`config.mk`:
```
export PLATFORM = ihp-sg13g2
export DESIGN_NAME = alu2_sched
export DESIGN_NICKNAME = d
export VERILOG_FILES = /design/src/rtl/alu2_pkg.sv /design/src/rtl/alu2_core.sv /design/src/rtl/alu2_sched.sv
export SDC_FILE = /design/constraint.sdc
export NUM_CORES = 1
export LEC_CHECK = 0
export BUFFER_PORTS_ARGS = -buffer_cell sg13g2_buf_2
export CAP_MARGIN = 15
export CORE_AREA = 22 22 85 88
export CTS_BUF_LIST = sg13g2_buf_4 sg13g2_buf_8
export CTS_CLUSTER_SIZE = 6
export DETAILED_ROUTE_END_ITERATION = 6
export DIE_AREA = 0 0 107 110
export RECOVER_POWER = 25
export SYNTH_ARGS = -nofsm -noshare
export SYNTH_HDL_FRONTEND = slang
export SYNTH_SLANG_ARGS = --single-unit
```
`constraint.sdc`:
```
create_clock -name Clk -period 1.06 [get_ports Clk]
set_input_delay 0.053 -clock Clk [delete_from_list [all_inputs] [get_ports Clk]]
set_output_delay 0.053 -clock Clk [all_outputs]
set_load 0.1 [all_outputs]
```
`src/rtl/alu2_pkg.sv`:
```
// Shared constants and types for the two-requester 2-bit ALU scheduler.
package alu2_pkg;
  localparam int RES_W = 4;

  localparam logic [1:0] OP_ADD  = 2'b00;
  localparam logic [1:0] OP_MUL  = 2'b01;
  localparam logic [1:0] OP_NAND = 2'b10;
  localparam logic [1:0] OP_NOTA = 2'b11;

  typedef enum logic [1:0] {
    ST_IDLE = 2'd0,
    ST_EXEC = 2'd1,
    ST_HOLD = 2'd2
  } state_t;

  // Operands and opcode captured from the winning requester.
  typedef struct packed {
    logic [1:0] a;
    logic [1:0] b;
    logic [1:0] op;
  } alu_req_t;
endpackage

```
`src/rtl/alu2_core.sv`:
```
// Purely combinational 2-bit ALU producing a zero-extended 4-bit result.
module alu2_core
  import alu2_pkg::*;
(
  input  logic [1:0]       a,
  input  logic [1:0]       b,
  input  logic [1:0]       op,
  output logic [RES_W-1:0] y
);
  logic [2:0] sum;

  assign sum = {1'b0, a} + {1'b0, b};

  always_comb begin
    y = '0;
    unique case (op)
      OP_ADD:  y = {1'b0, sum};
      OP_MUL:  y = {2'b00, a} * {2'b00, b};
      OP_NAND: y = {2'b00, ~(a & b)};
      OP_NOTA: y = {2'b00, ~a};
      default: y = '0;
    endcase
  end
endmodule

```
`src/rtl/alu2_sched.sv`:
```
// Arbitrates two requesters onto one shared ALU; result held on a valid/ready port.
module alu2_sched
  import alu2_pkg::*;
#(
  parameter bit FAIR      = 1'b1,
  parameter bit PRIO_INIT = 1'b0
) (
  input  logic             Clk,
  input  logic             Reset,
  input  logic [1:0]       Req,
  input  logic [1:0]       A0,
  input  logic [1:0]       B0,
  input  logic [1:0]       Op0,
  input  logic [1:0]       A1,
  input  logic [1:0]       B1,
  input  logic [1:0]       Op1,
  output logic [1:0]       Ack,
  output logic [RES_W-1:0] Result,
  output logic             ResId,
  output logic             ResValid,
  input  logic             ResReady,
  output logic             Busy
);
  state_t           state, nxt;
  logic             sel, gsel, rr;
  alu_req_t         lat;
  logic [RES_W-1:0] y;

  alu2_core u_core (
    .a  (lat.a),
    .b  (lat.b),
    .op (lat.op),
    .y  (y)
  );

  // Tie-break: round-robin pointer when fair, otherwise requester 0.
  always_comb begin
    gsel = 1'b0;
    unique case (Req)
      2'b01:   gsel = 1'b0;
      2'b10:   gsel = 1'b1;
      2'b11:   gsel = FAIR ? rr : 1'b0;
      default: gsel = 1'b0;
    endcase
  end

  always_ff @(posedge Clk) begin
    if (Reset) state <= ST_IDLE;
    else       state <= nxt;
  end

  always_comb begin
    nxt = state;
    unique case (state)
      ST_IDLE: if (Req != 2'b00) nxt = ST_EXEC;
      ST_EXEC: nxt = ST_HOLD;
      ST_HOLD: if (ResReady) nxt = ST_IDLE;
      default: nxt = ST_IDLE;
    endcase
  end

  always_ff @(posedge Clk) begin
    if (Reset) begin
      lat    <= '0;
      sel    <= 1'b0;
      rr     <= PRIO_INIT;
      Result <= '0;
      ResId  <= 1'b0;
    end else begin
      if (state == ST_IDLE && Req != 2'b00) begin
        sel <= gsel;
        lat <= gsel ? '{a: A1, b: B1, op: Op1} : '{a: A0, b: B0, op: Op0};
        if (FAIR) rr <= ~gsel;
      end
      if (state == ST_EXEC) begin
        Result <= y;
        ResId  <= sel;
      end
    end
  end

  assign Ack      = (state == ST_EXEC) ? (sel ? 2'b10 : 2'b01) : 2'b00;
  assign ResValid = (state == ST_HOLD);
  assign Busy     = (state != ST_IDLE);
endmodule

```
Word-level counts from Yosys, hierarchy flattened
Index checks and enable logic that the tools add are counted.
{ "totals": {"n_memories": 0, "mem_bits_ro": 0, "wordCells": 37, "out_inout_bits": 9, "regBits": 15, "latchBits": 0, "input_bits": 17, "ramBits": 0} }
{ "op_classes": {"shifts": 0, "div": 0, "n_mul": 1, "add_sub_neg": 1, "n_bitwise": 4, "reduce_logical": 6, "n_mux": 8, "n_lt_le_gt_ge": 0, "eq_ne": 9} }
{ "op_table": {"columns": ["operator", "count"], "rows": [
  ["$pmux 4 s4", 1],
  ["$eq 2x2->1 const B", 5],
  ["$mux 2", 4],
  ["$mux 6", 1],
  ["$pmux 2 s3", 1],
  ["$eq 2x1->1 const B", 2],
  ["$logic_not 2->1", 2],
  ["$mul 2x2->4", 1],
  ["$ne 2x1->1 const B", 2],
  ["$not 2->2", 2],
  ["$reduce_bool 2->1", 2],
  ["$add 2x2->3", 1],
  ["$and 2x2->2", 1],
  ["$pmux 1 s2", 1],
  ["$reduce_and 2->1", 1],
  ["$logic_and 1x1->1", 1],
  ["$not 1->1", 1]
]} }

Longest topological paths before layout
Gate-level depths: netlist (run 1).
{ "depth": {"ltp_word": 3, "mapped_depth": 6, "depth_no_buf": 4} }

By module
From an unflattened synthesis (run 1), not the netlist that was laid out.
{ "unflattened": {"cells_unflattened": 101, "hier_area_um2": 1512.9} }
{ "modules_own_cells": {"columns": ["module", "cells_per_inst", "seq_area_each_um2", "area_each_um2", "n_inst"], "rows": [
  ["alu2_sched", 73, 734.8, 1246.3, 1],
  ["alu2_core", 28, 0.0, 266.6, 1]
]} }

Worst setup path before layout (run 1)
Ideal clock, no wire load.
{ "synth_timing": {"path_type": "register to register", "start": "register state[1]", "end": "register state[1]", "setup_time_ps": 126, "n_path_buf": 0, "synth_period_minus_slack_ps": 1222, "required_ps": 934, "setup_slack_ps": -162, "arrival_ps": 1095, "stages_incl_launch_ff": 4, "cell_sequence": "dfrbpq_1 nor2b_1 nand2b_1 a21oi_1"} }
{ "synth_via": {"elab_chain_cells": 3, "word_cells_on_any_way": 7, "classes_between": "eq/ne: 4; mux: 1; reduce/logical: 2"} }
{ "synth_rtl": {"columns": ["item", "line_no", "source"], "rows": [
  ["start: declaration", "alu2_sched.sv:24", "state_t state, nxt;"],
  ["start signal: assignment", "alu2_sched.sv:49", "else state <= nxt;"],
  ["$eq 2x2->1 (*)", null, null],
  ["net ResValid", "alu2_sched.sv:20", "output logic ResValid,"],
  ["$ne 2x1->1 (no source line)", null, null],
  ["$reduce_and 2->1 (no source line)", null, null]
]} }
The timed path passes the listed nets; every way through them passes the cells marked *.
A chain may end at the register's enable or synchronous reset.

Worst setup path after layout (run 1)
{ "layout_timing": {"start": "register state[0]", "end": "output Ack[0]"} }
{ "layout_via": {"elab_chain_cells": 2} }
{ "layout_rtl": {"columns": ["item", "line_no", "source"], "rows": [
  ["$eq 2x1->1", "alu2_sched.sv:82", "assign Ack = (state == ST_EXEC) ? (sel ? 2'b10 : 2'b01) : 2'b00;"],
  ["$mux 2", "alu2_sched.sv:82", null],
  ["end: declaration", "alu2_sched.sv:17", "output logic [1:0] Ack,"]
]} }
No other way between the ends.

==> results.py, run 1 <==
metrics = {
    "status": {
        "outcome": "complete, no violations",
    },
    "timing": {
        "fin_crit_sh_pct": 89.5,
        "period_needed_ns": 0.949,
        "skew_ns": 0.00455,
        "fmax_mhz": 1050,
        "drv_fanout": 0,
        "finalSetupViolCount": 0,
        "hold_viol_final": 0,
        "hold_ws_ns": 0.0517,
        "timing.slew.headroom_pct": 83.1,
        "rsz0062_at_grt": "no",
        "setup-tns-final_ns": 0,
        "worstMarginPinSlew_ns": 0.425,
        "slew_viol_final": 0,
    },
    "global_routing": {
        "antenna_found_initial": 0,
        "grt_max_degree": 9,
        "grt_pass1_vias": 796,
        "grt_pass1_wl_mm": 4.80,
        "grt_overflow": 0,
        "track_usage_pct": 3.80,
    },
    "place": {
        "place_congestion": 0.510,
        "numPortBuffers": 25,
        "hpwlAfterDp_mm": 2.44,
    },
    "setup_path": {
        "worstSetupEndpointType": "output pin",
        "path_cells": "nand2b_1 -> nor2_2 -> buf_2",
        "critPathRequiredTime_ns": 1.01,
        "critPathSlowestCell": "dfrbpq_1",
        "cp.arrival_ns": 0.90,
        "cp_top_family": "simple AND/OR/NAND/NOR gates",
        "path_max_fanout": 6,
        "path_buf_inv": 1,
        "rrSetupSlack_ns": 0.13,
        "criticalPathCategory": "reg2out",
        "slowest_delay_ns": 0.23,
        "startpoint_type": "flip-flop",
    },
    "pwr": {
        "cellPowerDensity_nw_per_um2": 767,
        "vdd_drop_max_mv": 5.19,
        "power_leakage_nw": 143,
    },
    "final_layout": {
        "finish.utilization_pct": 45.7,
        "drive_gt1_share_pct": 21.5,
        "area_delta_synth_final_pct": 24.5,
        "nets": 153,
        "multi_input_area_um2": 664,
        "seq_area_um2": 735,
        "num_antenna_cells": 0,
        "layout_common_cells": "buf_2, dfrbpq_1, tiehi, a21oi_1",
        "layout_commonest_cell": "buf_2",
        "fillers": 259,
    },
    "route": {
        "vias_per_cell": 5.62,
        "drt_iter0_markers": 59,
        "drt_first_pass_iters": 4,
        "wl_per_cell_um": 22.3,
        "final_antenna_net_count": 0,
        "drc": 0,
        "wirelength_mm": 3.01,
        "routed-via-count": 759,
    },
    "clock_tree": {
        "postCtsSetupRepairBufs": 0,
        "cts_buffers": 5,
        "cts_tree": "built",
        "postCtsHoldBufs": 0,
        "cts.sinks": 15,
        "max-clock-path-buffers": 2,
        "clk_pin_slew_ns": 0.04,
        "cts-root-buf": "buf_4",
        "clk_latency_ns": 0.18,
        "htreeDepth": 2,
    },
    "yosys": {
        "synth_top_area_share_pct": 49.6,
        "yosys.area.top_type": "dfrbpq_1",
        "ys_types": 21,
        "synth.cell_area_um2": 1480,
        "netlist_top_cells_area": "dfrbpq_1, a21oi_1, a22oi_1",
        "yosysSeqAreaShare_pct": 49.6,
        "syn-instance-count": 91,
        "syn_area_per_cell_um2": 16.3,
        "synth.yosys.warnings": 1,
        "ys_ff_latch": 15,
    },
    "run": {
        "maxCapViolations": 0,
    },
    "floorplanning": {
        "fp.dieH_um": 110,
        "die_w_um": 107,
        "io_pins": 26,
        "design.die.area_um2": 11800,
        "tap_cells": 0,
        "core_area_um2": 4040,
        "initial_utilization_pct": 36.7,
        "rows": 17,
    },
    "hold_path": {
        "hp-class": "in2reg",
    },
}
logic make-up (layout without fill, tap and decap cells):
logic type	Yosys count	in the layout	synth area share [%]
other	1	15	0.490
DFF	15	15	49.6
and+or+nand+nor	38	38	22.9
xor gates and xnor gates	3	3	2.94
buffers and inverters	7	37	5.88
AOI/OAI and AO/OA	27	27	18.2
state kept, by name (all words and copies together) (netlist names):
| signal | cells |
|---|---|
| lat | 6 |
| ResId | 1 |
| sel | 1 |
| state | 2 |
| Result | 4 |
| rr | 1 |
Yosys cell counts:
master / count
dfrbpq_1: 15
a21oi_1: 13
nor2_1: 10
a22oi_1: 8
nand2_1: 7
nand4_1: 6
nor2b_1: 4
o21ai_1: 4
and3_1: 3
buf_1: 3
nand2b_1: 3
nor3_1: 3
a221oi_1: 2
inv_1: 2
xor2_1: 2
and2_1: 1
buf_16: 1
buf_2: 1
or3_1: 1
tiehi: 1
xnor2_1: 1
tightest hold or removal path, cell delays in order:
cell and delay [ns]:
buf_2 0.06, nand4_1 0.04, a21oi_1 0.05
area by class of cell:
class | count | share of cell area [%]
Sequential cell | 15 | 39.8
Multi-Input combinational cell | 68 | 36.0
Timing Repair Buffer | 29 | 13.5
Tie cell | 15 | 5.90
Clock buffer | 5 | 3.93
Inverter | 2 | 0.590
Clock inverter | 1 | 0.295
metrics by stage:
stage	worst slack [ns]	cell area [µm²]	std cells	power [mW]
floorplan	0.0978	1590	105	1.05
global placement	0.168	1770	129	1.10
detailed placement	0.128	1770	129	1.11
CTS	0.0458	1850	135	1.43
global route	0.0581	1850	135	1.47
finish	0.111	1850	135	1.42
what timing repair did:
item | in CTS | in global routing
endpoints found under the setup margin | 1 | 1
pin swaps | 0 | 0
resized for setup | 1 | 1
path summary, 6_finish.rpt:
check / from / end / depth (start not counted)
worst max-delay path: state[0] / Ack[0] / 3
worst min register to register: Result[0] / Result[0] / 2
worst max register to register: lat[0] / Result[2] / 4
worst min-delay path: A0[1] / lat[5] / 3
per-layer routing:
metal / GRT usage (%) / vias to the layer above / routed length, µm
Metal3: 6.11 / 6 / 1380
Metal1: - / 413 / -
Metal5: 0 / - / 0
Metal4: 0 / 0 / 16
Metal2: 9.44 / 340 / 1620
report_power, final:
group / internal [mW] / switching (mW) / total, mW
clock: 0.176 / 0.141 / 0.316
sequential: 0.823 / 0.0314 / 0.855
combinational: 0.0766 / 0.169 / 0.245
total: 1.08 / 0.341 / 1.42
No activity file was read; power rests on OpenSTA's default activity.
==> run 2: changes to the inputs <==
==> constraint.sdc (replaced) <==
create_clock -name Clk -period 1.06 [get_ports Clk]
set_input_delay 0.053 -clock Clk [delete_from_list [all_inputs] [get_ports Clk]]
set_output_delay 0.053 -clock Clk [all_outputs]
set_load 0.01 [all_outputs]
==> run 2 against run 1 <==
  * Sequential cell count did not move
  * Sequential power barely moved
  * Register-to-register slack barely moved
  * Critical endpoint is now lat[3]
==> results.py, run 2 (synthesis gave the netlist of run 1 again) <==
metrics = {
    "final_layout": {
        "seq_area_um2": 735,
        "largest_reg_flops": 6,
        "fillers": 261,
        "layout_commonest_cell": "buf_2",
        "top_regs": "lat: 6 flops, Result: 4 flops, state: 2 flops",
        "num_antenna_cells": 0,
        "nets": 154,
        "finalInstanceArea_um2": 1840,
        "layout_common_cells": "buf_2, dfrbpq_1, tiehi, a21oi_1, buf_1",
        "drive_gt1_share_pct": 17.6,
        "largest_register": "lat",
        "multi_input_area_um2": 653,
        "area_delta_synth_final_pct": 24.0,
    },
    "route": {
        "wl_metal2_mm": 1.71,
        "final_antenna_net_count": 0,
        "drt_iter0_markers": 78,
        "vias_per_cell": 5.46,
        "drc": 0,
        "route.metal4.wl_um": 20,
        "wirelength_mm": 3.02,
        "drt_first_pass_iters": 4,
        "routed-via-count": 743,
        "wl_per_cell_um": 22.2,
        "routed-wl-metal3_mm": 1.29,
    },
    "clock_tree": {
        "cts_tree": "built",
        "clk_latency_ns": 0.18,
        "max-clock-path-buffers": 2,
        "htreeDepth": 2,
        "clk_pin_slew_ns": 0.04,
        "cts_buffers": 5,
        "postCtsHoldBufs": 0,
        "postCtsSetupRepairBufs": 0,
        "cts_resized": 0,
        "cts.sinks": 15,
        "cts-root-buf": "buf_4",
    },
    "hold_path": {
        "hold_depth": 2,
        "hold_path_end": "lat[2]",
        "hp-class": "in2reg",
        "hp-start": "Reset",
    },
    "setup_path": {
        "crit_top_cell": "buf_1",
        "critPathRequiredTime_ns": 1.12,
        "r2r-start": "state[0]",
        "slowest_delay_ns": 0.19,
        "path_max_fanout": 8,
        "criticalPathCategory": "reg2reg",
        "cp.arrival_ns": 0.99,
        "rrSetupSlack_ns": 0.13,
        "worstSetupEndpointType": "flip-flop",
        "path_buf_inv": 2,
        "rr_endpoint": "lat[3]",
        "r2r_cells": 5,
        "cp_top_family": "buffers and inverters",
        "critPathSlowestCell": "dfrbpq_1",
        "startpoint_type": "flip-flop",
        "path_cells": "nor2_1 -> buf_1 -> buf_1 -> nand4_1 -> a21oi_1",
    },
    "timing": {
        "drv_fanout": 0,
        "fmax_mhz": 1070,
        "slew_viol_final": 0,
        "finalSetupViolCount": 0,
        "setup-tns-final_ns": 0,
        "hold_viol_final": 0,
        "rsz0062_at_grt": "no",
        "timing.slew.headroom_pct": 86.4,
        "period_needed_ns": 0.935,
        "worstMarginPinSlew_ns": 0.341,
        "skew_ns": 0.00475,
        "fin_crit_sh_pct": 88.2,
    },
    "place": {
        "hpwlAfterDp_mm": 2.43,
        "place_congestion": 0.502,
        "numPortBuffers": 25,
        "placed_cell_area_um2": 1770,
    },
    "floorplanning": {
        "initial_utilization_pct": 36.7,
        "core_area_um2": 4040,
        "die_w_um": 107,
        "fp.dieH_um": 110,
        "design.die.area_um2": 11800,
        "tap_cells": 0,
        "io_pins": 26,
        "rows": 17,
    },
    "global_routing": {
        "grt_max_degree": 9,
        "antenna_found_initial": 0,
        "track_usage_pct": 3.91,
        "grt_pass1_wl_mm": 4.77,
        "grt_pass1_vias": 751,
        "grt_overflow": 0,
    },
    "pwr": {
        "p_seq_share_pct": 64.0,
        "pwr-share-clk_pct": 23.5,
        "power.switching_mw": 0.259,
        "netSwitchingFraction_pct": 19.4,
        "power_leakage_nw": 141,
        "p_int_mw": 1.07,
        "combPwrFrac_pct": 12.4,
        "vdd_drop_max_mv": 5.25,
        "cellPowerDensity_nw_per_um2": 725,
    },
    "status": {
        "outcome": "complete, no violations",
    },
    "run": {
        "maxCapViolations": 0,
    },
}
==> run 2: changes by cell type in the layout (fill, tap and decap cells not counted) <==
cell and delta:
nor2b_2 -1, nor2_2 -2, buf_2 -2, nor2b_1 +1, nor2_1 +2, buf_1 +3
==> run 2: cell type report <==
type / count / share of cell area [%]
Clock buffer: 5 / 3.95
Clock inverter: 1 / 0.296
Inverter: 2 / 0.592
Multi-Input combinational cell: 68 / 35.5
Sequential cell: 15 / 40.0
Tie cell: 15 / 5.92
Timing Repair Buffer: 30 / 13.7
==> run 2: worst max-delay path by stage <==
stage          startpoint  cells past startpoint         to
3_5_place_dp     state[0]                      5     lat[3]
6_report         state[0]                      5     lat[3]
2_1_floorplan    state[0]                      5     lat[0]
3_3_place_gp       lat[0]                      4  Result[2]
4_1_cts          state[0]                      5     lat[0]
5_1_grt          state[0]                      5     lat[5]
==> run 2: stage by stage <==
stage	worst slack, ns	total power [mW]	util (%)	instances	hold WS (ns)
5_1_grt	0.0227	1.39	45.5	136	0.0471
3_5_place_dp	0.134	1.03	43.8	130	0.241
6_report	0.125	1.33	45.5	136	0.0497
3_3_place_gp	0.176	1.03	43.8	130	0.240
4_1_cts	0.118	1.35	45.8	136	0.0471
2_1_floorplan	0.270	0.968	-	105	0.106
==> run 2: power by group through the flow <==
stage	combinational [mW]	sequential (mW)	clock [mW]
floorplan	0.113	0.855	0
global placement	0.167	0.859	0
detailed placement	0.168	0.860	0
CTS	0.169	0.853	0.327
global route	0.188	0.859	0.343
finish	0.165	0.853	0.314
==> run 2: worst reg2reg max path: stages (launching register included) <==
cell      delay (ns)
dfrbpq_1        0.19
nor2_1          0.11
buf_1           0.18
buf_1           0.13
nand4_1         0.12
a21oi_1         0.09
==> run 2: layer usage <==
layer	share of wire [%]	GRT usage, %	up-vias
Metal3	43	5.92	7
Metal1	-	-	416
Metal4	0.66	0	0
Metal2	57	10.2	320
Metal5	0	0	-
